File: src/rtl/uart_packet_parser_if.sv
// Byte-stream input, packet handshake and payload read port of the UART packet parser.
interface uart_packet_parser_if #(
  parameter int unsigned IDX_W = 4
);
  logic [7:0]       rx_data;
  logic             rx_done;
  logic             pkt_valid;
  logic             pkt_ack;
  logic [7:0]       pkt_addr;
  logic [7:0]       pkt_len;
  logic [IDX_W-1:0] rd_idx;
  logic [7:0]       rd_data;
  logic             err_csum;
  logic             err_len;
  logic             err_tmo;
  logic             err_ovr;
  logic             busy;

  // Byte source and command-layer consumer side.
  modport master (
    output rx_data, rx_done, pkt_ack, rd_idx,
    input  pkt_valid, pkt_addr, pkt_len, rd_data,
    input  err_csum, err_len, err_tmo, err_ovr, busy
  );

  // Parser side.
  modport slave (
    input  rx_data, rx_done, pkt_ack, rd_idx,
    output pkt_valid, pkt_addr, pkt_len, rd_data,
    output err_csum, err_len, err_tmo, err_ovr, busy
  );
endinterface

File: src/rtl/uart_packet_parser.sv
// Assembles SYNC/ADDR/LEN/payload/CSUM frames from a UART byte stream,
// verifies them and holds the payload until the consumer acks.
module uart_packet_parser #(
  parameter logic [7:0]  SYNC_BYTE   = 8'hA5,
  parameter int unsigned MAX_LEN     = 16,
  parameter int unsigned IDX_W       = 4,
  parameter int unsigned TIMEOUT_CYC = 200000
) (
  input logic                clk,
  input logic                rst,
  uart_packet_parser_if.slave bus
);

  localparam int unsigned     CNT_W     = (TIMEOUT_CYC > 1) ? $clog2(TIMEOUT_CYC) : 1;
  localparam logic [CNT_W-1:0] TMO_LAST = CNT_W'(TIMEOUT_CYC - 1);
  localparam logic [7:0]       MAX_LEN_B = 8'(MAX_LEN);

  typedef enum logic [2:0] {
    S_HUNT, S_GET_ADDR, S_GET_LEN, S_PAYLOAD, S_GET_CSUM, S_HOLD
  } state_t;

  state_t           state_q, state_d;
  logic [7:0]       addr_q, addr_d;
  logic [7:0]       len_q, len_d;
  logic [7:0]       sum_q, sum_d;
  logic [7:0]       idx_q, idx_d;
  logic [CNT_W-1:0] cnt_q, cnt_d;
  logic             pkt_valid_q, pkt_valid_d;
  logic [7:0]       pkt_addr_q, pkt_addr_d;
  logic [7:0]       pkt_len_q, pkt_len_d;
  logic             err_csum_q, err_csum_d;
  logic             err_len_q, err_len_d;
  logic             err_tmo_q, err_tmo_d;
  logic             err_ovr_q, err_ovr_d;
  logic             buf_we;
  logic [7:0]       buf_q [MAX_LEN];
  logic             timed;

  // State and control registers.
  always_ff @(posedge clk or posedge rst) begin
    if (rst) begin
      state_q     <= S_HUNT;
      addr_q      <= '0;
      len_q       <= '0;
      sum_q       <= '0;
      idx_q       <= '0;
      cnt_q       <= '0;
      pkt_valid_q <= 1'b0;
      pkt_addr_q  <= '0;
      pkt_len_q   <= '0;
      err_csum_q  <= 1'b0;
      err_len_q   <= 1'b0;
      err_tmo_q   <= 1'b0;
      err_ovr_q   <= 1'b0;
    end else begin
      state_q     <= state_d;
      addr_q      <= addr_d;
      len_q       <= len_d;
      sum_q       <= sum_d;
      idx_q       <= idx_d;
      cnt_q       <= cnt_d;
      pkt_valid_q <= pkt_valid_d;
      pkt_addr_q  <= pkt_addr_d;
      pkt_len_q   <= pkt_len_d;
      err_csum_q  <= err_csum_d;
      err_len_q   <= err_len_d;
      err_tmo_q   <= err_tmo_d;
      err_ovr_q   <= err_ovr_d;
    end
  end

  // Payload buffer; deliberately not reset.
  always_ff @(posedge clk) begin
    if (buf_we) buf_q[idx_q[IDX_W-1:0]] <= bus.rx_data;
  end

  // Next-state, checksum, timeout and error-pulse logic.
  always_comb begin
    state_d     = state_q;
    addr_d      = addr_q;
    len_d       = len_q;
    sum_d       = sum_q;
    idx_d       = idx_q;
    cnt_d       = '0;
    pkt_valid_d = pkt_valid_q;
    pkt_addr_d  = pkt_addr_q;
    pkt_len_d   = pkt_len_q;
    err_csum_d  = 1'b0;
    err_len_d   = 1'b0;
    err_tmo_d   = 1'b0;
    err_ovr_d   = 1'b0;
    buf_we      = 1'b0;

    // Counter defaults to 0, which covers clear-on-entry, clear-on-byte and
    // hold-at-zero in HUNT/HOLD; a byte in the expiry cycle takes priority.
    timed = (state_q == S_GET_ADDR) || (state_q == S_GET_LEN) ||
            (state_q == S_PAYLOAD)  || (state_q == S_GET_CSUM);
    if (timed && !bus.rx_done) begin
      if (cnt_q == TMO_LAST) begin
        err_tmo_d = 1'b1;
        state_d   = S_HUNT;
      end else begin
        cnt_d = cnt_q + CNT_W'(1);
      end
    end

    case (state_q)
      S_HUNT: begin
        if (bus.rx_done && bus.rx_data == SYNC_BYTE) state_d = S_GET_ADDR;
      end
      S_GET_ADDR: begin
        if (bus.rx_done) begin
          addr_d  = bus.rx_data;
          sum_d   = bus.rx_data;
          state_d = S_GET_LEN;
        end
      end
      S_GET_LEN: begin
        if (bus.rx_done) begin
          sum_d = sum_q + bus.rx_data;
          len_d = bus.rx_data;
          if (bus.rx_data > MAX_LEN_B) begin
            err_len_d = 1'b1;
            state_d   = S_HUNT;
          end else if (bus.rx_data == 8'h00) begin
            state_d = S_GET_CSUM;
          end else begin
            idx_d   = '0;
            state_d = S_PAYLOAD;
          end
        end
      end
      S_PAYLOAD: begin
        if (bus.rx_done) begin
          buf_we = 1'b1;
          sum_d  = sum_q + bus.rx_data;
          idx_d  = idx_q + 8'd1;
          if (idx_q == len_q - 8'd1) state_d = S_GET_CSUM;
        end
      end
      S_GET_CSUM: begin
        if (bus.rx_done) begin
          if (bus.rx_data == sum_q) begin
            pkt_valid_d = 1'b1;
            pkt_addr_d  = addr_q;
            pkt_len_d   = len_q;
            state_d     = S_HOLD;
          end else begin
            err_csum_d = 1'b1;
            state_d    = S_HUNT;
          end
        end
      end
      S_HOLD: begin
        if (bus.rx_done) err_ovr_d = 1'b1;
        if (bus.pkt_ack) begin
          pkt_valid_d = 1'b0;
          state_d     = S_HUNT;
        end
      end
      default: state_d = S_HUNT;
    endcase
  end

  // Payload read port: out-of-range indices read as zero.
  always_comb begin
    bus.rd_data = '0;
    if (8'(bus.rd_idx) < pkt_len_q) bus.rd_data = buf_q[bus.rd_idx];
  end

  assign bus.pkt_valid = pkt_valid_q;
  assign bus.pkt_addr  = pkt_addr_q;
  assign bus.pkt_len   = pkt_len_q;
  assign bus.err_csum  = err_csum_q;
  assign bus.err_len   = err_len_q;
  assign bus.err_tmo   = err_tmo_q;
  assign bus.err_ovr   = err_ovr_q;
  assign bus.busy      = (state_q != S_HUNT);

endmodule

File: src/flat_wrapper.sv
// flat-port wrapper written by rule: the top's interface ports become plain ports
module uart_packet_parser_flat 
#(
  parameter logic [7:0]  SYNC_BYTE   = 8'hA5,
  parameter int unsigned MAX_LEN     = 16,
  parameter int unsigned IDX_W       = 4,
  parameter int unsigned TIMEOUT_CYC = 200000
)
  (clk, rst, bus_rx_data, bus_rx_done, bus_pkt_ack, bus_rd_idx, bus_pkt_valid, bus_pkt_addr, bus_pkt_len, bus_rd_data, bus_err_csum, bus_err_len, bus_err_tmo, bus_err_ovr, bus_busy);
  uart_packet_parser_if #(.IDX_W(IDX_W)) bus_i ();
  input logic clk;
  input logic rst;
  input wire logic [$bits(bus_i.rx_data)-1:0] bus_rx_data;
  input wire logic [$bits(bus_i.rx_done)-1:0] bus_rx_done;
  input wire logic [$bits(bus_i.pkt_ack)-1:0] bus_pkt_ack;
  input wire logic [$bits(bus_i.rd_idx)-1:0] bus_rd_idx;
  output wire logic [$bits(bus_i.pkt_valid)-1:0] bus_pkt_valid;
  output wire logic [$bits(bus_i.pkt_addr)-1:0] bus_pkt_addr;
  output wire logic [$bits(bus_i.pkt_len)-1:0] bus_pkt_len;
  output wire logic [$bits(bus_i.rd_data)-1:0] bus_rd_data;
  output wire logic [$bits(bus_i.err_csum)-1:0] bus_err_csum;
  output wire logic [$bits(bus_i.err_len)-1:0] bus_err_len;
  output wire logic [$bits(bus_i.err_tmo)-1:0] bus_err_tmo;
  output wire logic [$bits(bus_i.err_ovr)-1:0] bus_err_ovr;
  output wire logic [$bits(bus_i.busy)-1:0] bus_busy;
  assign bus_i.rx_data = bus_rx_data;
  assign bus_i.rx_done = bus_rx_done;
  assign bus_i.pkt_ack = bus_pkt_ack;
  assign bus_i.rd_idx = bus_rd_idx;
  assign bus_pkt_valid = bus_i.pkt_valid;
  assign bus_pkt_addr = bus_i.pkt_addr;
  assign bus_pkt_len = bus_i.pkt_len;
  assign bus_rd_data = bus_i.rd_data;
  assign bus_err_csum = bus_i.err_csum;
  assign bus_err_len = bus_i.err_len;
  assign bus_err_tmo = bus_i.err_tmo;
  assign bus_err_ovr = bus_i.err_ovr;
  assign bus_busy = bus_i.busy;
  uart_packet_parser #(.SYNC_BYTE(SYNC_BYTE), .MAX_LEN(MAX_LEN), .IDX_W(IDX_W), .TIMEOUT_CYC(TIMEOUT_CYC)) u_core (.clk(clk), .rst(rst), .bus(bus_i));
endmodule
File: config.mk
export PLATFORM = asap7
export DESIGN_NAME = uart_packet_parser_flat
export DESIGN_NICKNAME = d
export VERILOG_FILES = /design/src/rtl/uart_packet_parser_if.sv /design/src/rtl/uart_packet_parser.sv /design/src/flat_wrapper.sv
export SDC_FILE = /design/constraint.sdc
export NUM_CORES = 1
export LEC_CHECK = 0
export ABC_AREA = 1
export BUFFER_PORTS_ARGS = -buffer_cell BUFx2_ASAP7_75t_R
export CORE_UTILIZATION = 55
export CORNER = BC
export DETAILED_ROUTE_END_ITERATION = 10
export GPL_TIMING_DRIVEN = 0
export PLACE_DENSITY = 0.76
export SLEW_MARGIN = 20
export SYNTH_ARGS = -nofsm -noshare
export SYNTH_HDL_FRONTEND = slang
export SYNTH_SLANG_ARGS = --single-unit
export TNS_END_PERCENT = 100
File: constraint.sdc
# times in ps, capacitances in fF
create_clock -name clk -period 280 [get_ports clk]
set_input_delay 56 -clock clk [delete_from_list [all_inputs] [get_ports clk]]
set_output_delay 56 -clock clk [all_outputs]
set_load 1 [all_outputs]
==> metrics.txt, run 1 <==
Design Area, Final roughly 170 µm²; nets@finish about 1300; Top FF cell, synth DFFHQNx1; area leader, netlist DFFHQNx1; Synth cell types 39; leak pwr 0.1005 µW; Crit Path Category input port to output pin; crit end category output pin; PortBufs 43; Via density around 7.4; sequential area share after synthesis 0.4344; Slew headroom 0.7852; min Tclk post-route about 280 ps; drt first pass iters 3; largest net degree at the start of global routing 35; cells after synthesis ~1100; Synth top area share 0.2480; clk_skew around 6.5 ps; max incr delay on CP 32 ps; H-tree levels 1; M4 WL post-DR around 340 µm; DRT antenna net count 0; WL M2 around 1200 µm; vias in the first global route a little under 10000; global placement routability congestion 0.5842; Die Span Y roughly 19 µm; Seq cells post-synth roughly 200; CTS Buffer Depth 3; Yosys Warn Count 1; Critical path buffers and inverters 4; failing checks setup timing; Clock transition at path regs between 10 and 15 ps; first-pass GRT wire length around 4900 µm; DP Cell Count 1376; Die Span X approximately 19 µm; Overflow after GRT 0; HP Class input port to register; Top delay family on crit path compound AO/OA/AOI/OAI gates; Initial Util 0.5640; Clock Latency Late Sink slightly above 70 ps; Starting DRT DRC Count ~180; critical path's slowest cell BUFx2; I/O pin count 46; post-detail-place hpwl ~2200 µm; placed cell area roughly 160 µm²; area grow syn2layout 11.65%; die area around 340 µm²; RSZ-0062 raised after global routing true; cell with the most instances after synthesis AO21x1; max-capacitance violation count 0; final core utilization 0.6298; Max Slew Vio Count 0; status finished with violations; Inserted Diodes 0; Finished Layout Cells between 1000 and 1500; Sink Count 202; Hold Vio Cnt, Final 0; final worst-path setup slack -3.171 ps; Hold WS around 5.2 ps; # DRC 0; Critical Path, Cell by Cell BUFx2 > INVx1 > BUFx2 > AO21x1 > AO21x1 > AO21x1 > AO21x1 > AOI21x1 > BUFx3; worst-margin pin slew around 69 ps; mapped cell area 150.5 µm²; Setup crit start kind input port; Routed WL ~3100 µm; M3 WL post-DR about 1500 µm; Peak Freq about 3500 MHz; CTS Buf Count 24; critical path arrival between 200 and 250 ps; Synth async-reset ratio 0.3663; largest cells by area after synthesis DFFHQNx1, DFFASRHQNx1, AO21x1; worst-case vdd ir drop approximately 10 mV; setup violators final 4; Root Driver BUFx4; CTS tree built; via count ~11000; FP Rows 60; most frequent CP cell AO21x1; Crit path required time between 200 and 250 ps; WL per Instance roughly 2.2 µm; power per cell area 16550 nW/µm²; fin crit share 1.011; gr usage total 0.1084; core box area 266.8 µm²; fraction of layout cells with a size suffix above 1 0.2824; Post-synth top cells AO21x1, NAND2x1, OA21x2; CP max FO 10; Avg Cell Area, Syn ~0.13 µm²
[logic make-up (layout without fill, tap and decap cells)]
logic type,after synthesis,in the layout,share of synthesized area
compound gates,428,428,0.2740
other cells,1,74,0.0002906
fa+ha+maj,5,5,0.005813
flops,202,202,0.4344
simple gates,322,322,0.1988
buf+inv,158,257,0.06326
xor+xnor,22,22,0.02345
[report_power, final]
group | leakage, µW | switching (µW) | total [µW] | internal, µW
combinational | 0.0715 | 355 | 697 | 341
clock | 0.00485 | 397 | 896 | 499
sequential | 0.0241 | 84.6 | 1190 | 1100
total | 0.100 | 837 | 2780 | 1940
[worst register-to-register path: stages (launching register included)]
cell         delay (ps)
DFFASRHQNx1          52
INVx1                14
AO21x1               19
AO21x1               20
NAND2x1              16
AO21x1               19
OA21x2               19
FAx1                 17
FAx1                 37
AO21x1               20
AO21x1               18
OAI21x1               7
[layer usage]
layer | part of all wire | global-route usage | up-vias
M2 | 0.38 | 0.2640 | 5850
M4 | 0.11 | 0.02455 | 82
M1 | - | - | 4021
M3 | 0.49 | 0.2212 | 677
M5 | 0.025 | 0.01913 | 0
M7 | 0 | 0 | -
M6 | 0 | 0 | 0
[repair_timing]
action,in CTS,in global routing
setup endpoints to repair,8,10
hold buffers,1,2
endpoints found under the hold margin,8,4
setup buffers,5,3
pin swaps,2,0
gates cloned,0,0
resized for setup,8,5
[layout by cell type (no fill, tap or decap), types with 6 or more instances in the layout]
cell type | netlist | routed
AO21x1 | 231 | 231
NAND2x1 | 169 | 169
OA21x2 | 143 | 143
DFFHQNx1 | 128 | 128
BUFx2 | 50 | 87
INVx1 | 83 | 83
DFFASRHQNx1 | 74 | 74
TIEHIx1 | 1 | 74
NOR2x1 | 72 | 72
BUFx3 | 20 | 40
AND3x1 | 31 | 31
AOI21x1 | 28 | 28
BUFx8 | 0 | 22
XOR2x2 | 17 | 17
OAI21x1 | 15 | 15
AND2x2 | 12 | 12
NAND3x1 | 8 | 8
AND4x1 | 7 | 7
OR4x1 | 6 | 6
INVx2 | 2 | 6
[flip-flops by register name, summed over array words and instances (netlist names), 3 cells and up]
register             cells
u_core.len_q             8
u_core.state_q           3
u_core.addr_q            8
u_core.bus.pkt_addr      8
u_core.buf_q           128
u_core.bus.pkt_len       8
u_core.idx_q             8
u_core.cnt_q            18
u_core.sum_q             8
[stage by stage]
stage / worst slack, ps / TNS, ps / power, µW
5_1_grt: -8.700 / -59.23 / 2854
6_report: -3.171 / -4.691 / 2782
3_3_place_gp: -20.17 / -65.91 / 1888
2_1_floorplan: 9.214 / 0 / 1819
3_5_place_dp: -23.18 / -78.22 / 1899
4_1_cts: -0.2015 / -0.2015 / 2773
[layout make-up]
type	instances	area (µm²)
well taps	120	3.499
flip-flops and latches	202	65.38
repair buffers	56	4.870
inverters	86	3.849
clock inverters	5	0.2916
multi-input cells	777	75.55
tie cells	74	3.237
fillers	1438	98.78
plain buffers	72	5.759
clock buffers	38	5.599
[worst paths after layout]
| kind | from | end | slack, ps | cells after the start |
|---|---|---|---|---|
| worst min register to register | u_core.sum_q[6]$_DFFE_PP0P_ | u_core.sum_q[6]$_DFFE_PP0P_ | 42 | 1 |
| max in group asynchronous | rst | u_core.cnt_q[11]$_DFF_PP0_ | 213 | 5 |
| worst min-delay path | bus_rx_done | u_core.bus.err_csum$_DFF_PP0_ | 5 | 2 |
| worst max-delay path | bus_rd_idx[0] | bus_rd_data[5] | -3 | 9 |
| worst max register to register | u_core.sum_q[1]$_DFFE_PP0P_ | u_core.sum_q[6]$_DFFE_PP0P_ | 8 | 11 |
| min in group asynchronous | rst | u_core.bus.pkt_addr[2]$_DFFE_PP0P_ | 15 | 4 |
Power figures use the tool's default switching activity.
==> run 2: changes to the inputs <==
Settings changed: CTS_BUF_LIST from default to BUFx8_ASAP7_75t_R, REMOVE_ABC_BUFFERS from default to 1.
==> run 2 against run 1 <==
Effect of this change: the run still ends with setup timing unresolved; combinational power fell by 8.0%; wire length fell by 11%; setup slack improved by 2.8 ps; first-iteration DRC count rose by 47%; die area did not move; core utilization fell by 1.9 points; sequential power barely moved.
==> metrics.txt, run 2 (synthesized netlist as in run 1, its figures left out) <==
status finished with violations; failing checks setup timing; worst-case reg-to-reg path depth 11 (unchanged); leading cell type in the layout, fill and taps excluded AO21x1; Multi-input gate area 75.58 µm² (about the same); max reg flops 128 (unchanged); critical path's slowest cell BUFx5; Critical path buffers and inverters 4 (unchanged); Starting DRT DRC Count 271 (+47%); Clock Latency Late Sink 62 ps (-10 ps); drt first pass iters 4 (+1); Via density 7.408 (-0.35%); WP depth 8 (-1); setup violators final 1 (-3); worst slack at placement -141.8 ps (-118.6 ps); gr usage total 0.09742 (-0.01095); min Tclk post-route 280.4 ps (-2.797 ps); power per cell area 16750 nW/µm² (+1.2%); RSZ-0062 raised after global routing true; Crit Path Category input port to output pin; H-tree levels 1 (unchanged); Overflow after GRT 0 (unchanged); critical path arrival 224 ps (-3 ps); Seq. cell area 65.38 µm² (unchanged); post-detail-place hpwl 1786 µm (-20%); worst-case vdd ir drop 8.623 mV (-14%); Sink Count 202 (unchanged); leak pwr 0.09510 µW (-5.3%); Root Driver BUFx8; worst-margin pin slew 152.8 ps (+84.07 ps); global placement routability congestion 0.5626 (-3.7%); Critical Path, Cell by Cell BUFx5 > CKINVDCx8 > MAJx2 > MAJx2 > AOI21x1 > BUFx6f > AOI21x1 > BUFx3; CTS Buf Count 24 (unchanged); clk_skew 4.543 ps (-1.939 ps); Finished Layout Cells 1359 (-5.0%); Hold Vio Cnt, Final 0 (unchanged); CP max FO 33 (+23); area grow syn2layout 8.216%; I/O pin count 46 (unchanged); largest net degree at the start of global routing 68 (+94%); Clock transition at path regs 13 ps (about the same); PortBufs 45 (+4.7%); max-capacitance violation count 0 (unchanged); via count 10070 (-5.3%); HP Class input port to async pin; DRT antenna net count 0 (unchanged); Peak Freq 3567 MHz (+1.0%); fraction of layout cells with a size suffix above 1 0.2405 (-0.04193); Inserted Diodes 0 (unchanged); Top delay family on crit path buffers and inverters; # DRC 0 (unchanged); WL per Instance 2.050 µm (-6.2%); Crit path required time 224 ps (about the same); vias in the first global route 9194 (-4.7%); Die Span X 18.54 µm (unchanged); core box area 266.8 µm² (unchanged); Slew headroom 0.5225 (-0.2627); Routed WL 2786 µm (-11%); Max Slew Vio Count 0 (unchanged); first-pass GRT wire length 4488 µm (-8.1%); nets@finish 1240 (-5.5%); commonest non-fill, non-tap cells in the layout AO21x1, NAND2x1, OA21x2; max incr delay on CP 28 ps (-4 ps); Die Span Y 18.54 µm (unchanged); DP Cell Count 1307 (-5.0%); Setup crit start kind input port; final worst-path setup slack -0.3737 ps (+2.797 ps); FP Rows 60 (unchanged); fin crit share 1.001 (-0.009989); die area 343.8 µm² (unchanged); Filler Cell Count 1448 (+0.70%); Initial Util 0.5640 (unchanged); CTS Buffer Depth 3 (unchanged); CTS tree built; crit end category output pin
## run 2: cell types whose count changed in the layout (fill, tap and decap cells not counted), moves of 2 or more
cell,change
BUFx2,-51
BUFx3,-26
BUFx4,-4
BUFx4f,-5
BUFx6f,-2
BUFx8,+6
INVx1,+3
INVx2,+5
INVx4,+2
## run 2: layout make-up
type | count | area share
inverter | 86 | 0.02641
multi-input combinational | 777 | 0.4641
sequential | 202 | 0.4014
clock inverter | 16 | 0.005282
tap | 120 | 0.02149
tie | 74 | 0.01987
timing repair buffer | 55 | 0.03080
clock buffer | 28 | 0.03008
timing repair inverter | 1 | 0.0005372
## run 2: metrics by stage
| stage | total power (µW) | hold WS, ps | util | setup TNS [ps] | area, µm² |
|---|---|---|---|---|---|
| 4_1_cts | 2718 | 7.997 | 0.6093 | 0 | 162.6 |
| 2_1_floorplan | 1775 | 40.37 | - | -172.6 | 148.0 |
| 3_5_place_dp | 1871 | 41.82 | 0.5838 | -1286 | 155.8 |
| 6_report | 2728 | 9.460 | 0.6104 | -0.3737 | 162.9 |
| 5_1_grt | 2803 | 7.607 | 0.6104 | -29.94 | 162.9 |
| 3_3_place_gp | 1860 | 41.29 | 0.5801 | -2056 | 154.8 |
## run 2: worst reg2reg max path, stage by stage (launching register included)
cell,delay [ps]
DFFASRHQNx1,55
INVx1,14
AO21x1,18
AO21x2,20
NAND2x1,13
AO21x1,18
OA21x2,19
FAx1,19
FAx1,40
AO21x1,19
AO21x1,18
OAI21x1,6
## run 2: where the power goes
part	switching [µW]	internal [µW]
Combinational	312	328
Clock	399	466
Sequential	118	1100
Total	829	1900
## run 2: what timing repair did
| action | CTS | global route |
|---|---|---|
| setup buffers | 2 | 5 |
| hold buffers | 1 | 0 |
| cloned | 1 | 0 |
| setup endpoints to repair | 8 | 18 |
| gates resized for setup | 25 | 12 |
| endpoints found under the hold margin | 5 | 0 |
| pin swaps | 1 | 3 |
## run 2: routing by layer
layer | routed length, µm | vias to the layer above | part of all wire | track usage
M4 | 247 | 71 | 0.089 | 0.01694
M1 | - | 3878 | - | -
M6 | 0 | 0 | 0 | 0
M3 | 1409 | 462 | 0.51 | 0.2024
M5 | 61 | 0 | 0.022 | 0.01831
M2 | 1068 | 5656 | 0.38 | 0.2367
M7 | 0 | - | 0 | 0
## run 2: worst paths after layout
path | start | to | slack (ps)
setup reg to reg | u_core.sum_q[1]$_DFFE_PP0P_ | u_core.sum_q[6]$_DFFE_PP0P_ | 6
setup / recovery | bus_rd_idx[1] | bus_rd_data[6] | -0.4
min in group clk | bus_rx_done | u_core.bus.err_csum$_DFF_PP0_ | 17
hold / removal | rst | u_core.bus.pkt_len[7]$_DFFE_PP0P_ | 9
hold reg to reg | u_core.sum_q[7]$_DFFE_PP0P_ | u_core.sum_q[7]$_DFFE_PP0P_ | 42
max in group asynchronous | rst | u_core.bus.err_len$_DFF_PP0_ | 221
==> run 3: changes to the inputs <==
Settings changed: ABC_AREA 1 to default.
==> run 3 against run 2 <==
Effect of this change: the run still ends with setup timing unresolved; cell count is 1.9% higher; sequential share of layout area is 0.40 points lower; synthesized cell count rose by 3.2%; core utilization shrank 0.79 points; non-clock buffer count grew 3; critical path depth down 1; first-iteration DRC count fell by 17%; via count is 2.2% higher; combinational power decreased by 8.6%; total power fell by 1.6%; synthesized area is 0.76% higher; critical path type unchanged; largest power group unchanged.
==> metrics.txt, run 3 <==
status finished with violations; failing checks setup timing; placed cell area 156.6 µm² (+0.56%); I/O pin count 46 (unchanged); Reg-to-Reg Start u_core.sum_q[0]$_DFFE_PP0P_; Die Span Y 18.60 µm (+0.34%); Post-synth top cells NAND2x1, AO21x1, DFFHQNx1, INVx1, OA21x2; HP Class input port to async pin; Top FF cell, synth DFFHQNx1; Hold Vio Cnt, Final 0 (unchanged); first-pass GRT wire length 4585 µm (+2.2%); Design Area, Final 164.5 µm² (+1.0%); max incr delay on CP 39 ps (+10 ps); clk_skew 5.219 ps (+0.6758 ps); setup slack, reg-to-reg 7 ps (about the same); M4 WL post-DR 285 µm (+15%); Max Slew Vio Count 0 (unchanged); total negative slack -152.5 ps (-152.2 ps); largest cells by area after synthesis DFFHQNx1, DFFASRHQNx1, NAND2x1; Sink Count 202 (unchanged); M3 WL post-DR 1427 µm (+1.3%); RSZ-0062 raised after global routing true; # DRC 0 (unchanged); Inserted Diodes 0 (unchanged); cell with the most instances after synthesis NAND2x1; Critical Path, Cell by Cell BUFx5 > MAJx2 > MAJx2 > MAJx2 > NAND2x2 > OA21x2 > BUFx3; Starting DRT DRC Count 225 (-17%); FP Rows 61 (+1.7%); Hold-fix buffers, CTS 0 (-1); worst-case reg-to-reg path depth 11 (unchanged); nets@finish 1264 (+1.9%); Root Driver BUFx8; most frequent CP cell MAJx2; largest net degree at the start of global routing 59 (-13%); cells after synthesis 1174 (+3.2%); Clock Latency Late Sink 63 ps (about the same); leak pwr 0.1029 µW (+8.2%); power per cell area 16310 nW/µm² (-2.6%); setup violators final 8 (+7); Crit Path Category input port to output pin; mapped cell area 151.6 µm² (+0.76%); Top delay family on crit path adder cells; H-tree levels 1 (unchanged); max-capacitance violation count 0 (unchanged); Synth async-reset ratio 0.3663 (unchanged); sequential area share after synthesis 0.4312 (-0.003258); Finished Layout Cells 1385 (+1.9%); Clock transition at path regs 12 ps (about the same); CTS tree built; global placement routability congestion 0.5475 (-2.7%); vias in the first global route 9254 (+0.65%); CP max FO 58 (+76%); DRT antenna net count 0 (unchanged); Peak Freq 3330 MHz (-6.6%); worst-margin pin slew 133.7 ps (-19.13 ps); critical path's slowest cell MAJx2; final worst-path setup slack -20.26 ps (-19.89 ps); min Tclk post-route 300.3 ps (+19.89 ps); commonest non-fill, non-tap cells in the layout NAND2x1, AO21x1, INVx1; critical path arrival 244 ps (+20 ps); max reg flops 128 (unchanged); WL per Instance 2.091 µm (+2.0%); fraction of layout cells with a size suffix above 1 0.2795 (+0.03898); DP Cell Count 1332 (+1.9%); worst-case vdd ir drop 8.227 mV (-4.6%); origin of the worst setup path bus_rd_idx[1]; via count 10290 (+2.2%); Yosys Warn Count 1 (unchanged); drt first pass iters 4 (unchanged); WP depth 7 (-1); area leader, netlist DFFHQNx1; CTS Buf Count 24 (unchanged); Synth top area share 0.2462 (-0.001860); post-detail-place hpwl 1828 µm (+2.4%); Setup crit start kind input port; Routed WL 2896 µm (+3.9%); Synth cell types 33 (-15%); CP endpoint bus_rd_data[0]; leading cell type in the layout, fill and taps excluded NAND2x1; PortBufs 45 (unchanged); final core utilization 0.6025 (-0.007884); Initial Util 0.5553 (-0.008697); Via density 7.430 (+0.30%); Critical path buffers and inverters 2 (-2); Overflow after GRT 0 (unchanged); gr usage total 0.1004 (+0.002961); FF-to-FF End u_core.sum_q[7]$_DFFE_PP0P_; WL M2 1122 µm (+5.1%); core box area 273.0 µm² (+2.3%); CTS Buffer Depth 3 (unchanged); Die Span X 18.60 µm (+0.34%); Avg Cell Area, Syn 0.1292 µm² (-2.3%); die area 346.1 µm² (+0.68%); area grow syn2layout 8.490%; fin crit share 1.072 (+0.07102); Seq cells post-synth 202 (unchanged); crit end category output pin; Slew headroom 0.5823 (+0.05978); Crit path required time 224 ps (about the same)
run 3: cell types whose count changed in the layout (fill, tap and decap cells not counted), moves of 10 or more:
cell     previous run  this run
AO21x1            230       139
OA211x2             1        71
INVx1              86       134
OA21x2            143        96
OR3x1               0        38
NAND2x1           169       140
AND2x2             12        33
AOI21x1            28         7
AND3x1             30        46
NOR2x1             72        82
run 3: worst min path at each step:
stage / slack [ps] / cells past startpoint / startpoint / end
4_1_cts: 3 / 2 / rst / u_core.bus.pkt_addr[6]$_DFFE_PP0P_
6_report: 3 / 2 / rst / u_core.bus.pkt_addr[6]$_DFFE_PP0P_
5_1_grt: 2 / 2 / rst / u_core.bus.pkt_addr[6]$_DFFE_PP0P_
3_3_place_gp: 39 / 1 / u_core.bus.pkt_valid$_DFFE_PP0P_ / u_core.bus.pkt_valid$_DFFE_PP0P_
2_1_floorplan: 37 / 1 / u_core.bus.pkt_valid$_DFFE_PP0P_ / u_core.bus.pkt_valid$_DFFE_PP0P_
3_5_place_dp: 39 / 1 / u_core.bus.pkt_valid$_DFFE_PP0P_ / u_core.bus.pkt_valid$_DFFE_PP0P_
run 3: final cells by class:
class                           instances  area (µm²)
Tie cell                               74       3.237
Clock buffer                           33       5.774
Tap cell                              122       3.558
Clock inverter                         11      0.4957
Timing Repair Buffer                   58       5.803
Inverter                              128       5.715
Fill cell                            1437       108.5
Multi-Input combinational cell        757       74.55
Sequential cell                       202       65.38
run 3: timing repair:
| item | CTS | global route |
|---|---|---|
| cloned | 2 | 0 |
| pin swaps | 5 | 7 |
| resized for setup | 26 | 6 |
| endpoints found under the setup margin | 50 | 49 |
| setup buffers | 5 | 2 |
run 3: worst reg2reg max path: stages, from the launching register on:
cell,delay [ps]
DFFASRHQNx1,48
INVx2,13
AO31x2,19
AND4x1,26
NOR3x1,17
MAJx2,25
FAx1,22
FAx1,27
INVx1,15
AO21x1,15
AO32x1,18
AO21x1,12
run 3: kinds of logic (layout without fill, tap and decap cells):
| kind of cell | count (synthesis) | after routing | synth area share |
|---|---|---|---|
| AND/OR/NAND/NOR | 388 | 388 | 0.2291 |
| AO/OA/AOI/OAI | 331 | 331 | 0.2205 |
| buffers and inverters | 214 | 230 | 0.07865 |
| flip-flops | 202 | 202 | 0.4312 |
| XOR/XNOR | 31 | 31 | 0.03279 |
| adder cells (fa/ha/maj) | 7 | 7 | 0.007500 |
| other | 1 | 74 | 0.0002885 |
run 3: per-layer routing:
metal | vias to the layer above | GRT usage | part of all wire
M7 | - | 0 | 0
M1 | 3960 | - | -
M4 | 67 | 0.01450 | 0.098
M6 | 0 | 0 | 0
M3 | 528 | 0.2091 | 0.49
M2 | 5735 | 0.2478 | 0.39
M5 | 0 | 0.01862 | 0.021
run 3: metrics by stage:
step                total power [µW]  hold slack, ps  setup WS [ps]
floorplan                       1653           37.23          6.754
global placement                1742           39.17         -159.1
detailed placement              1756           39.18         -132.2
CTS                             2678           2.691         -15.35
global route                    2749           2.319         -17.50
finish                          2683           2.694         -20.26
run 3: where the power goes:
group	switching [µW]	total (µW)	internal, µW
registers	87.1	1170	1080
clock network	391	928	538
logic	271	586	315
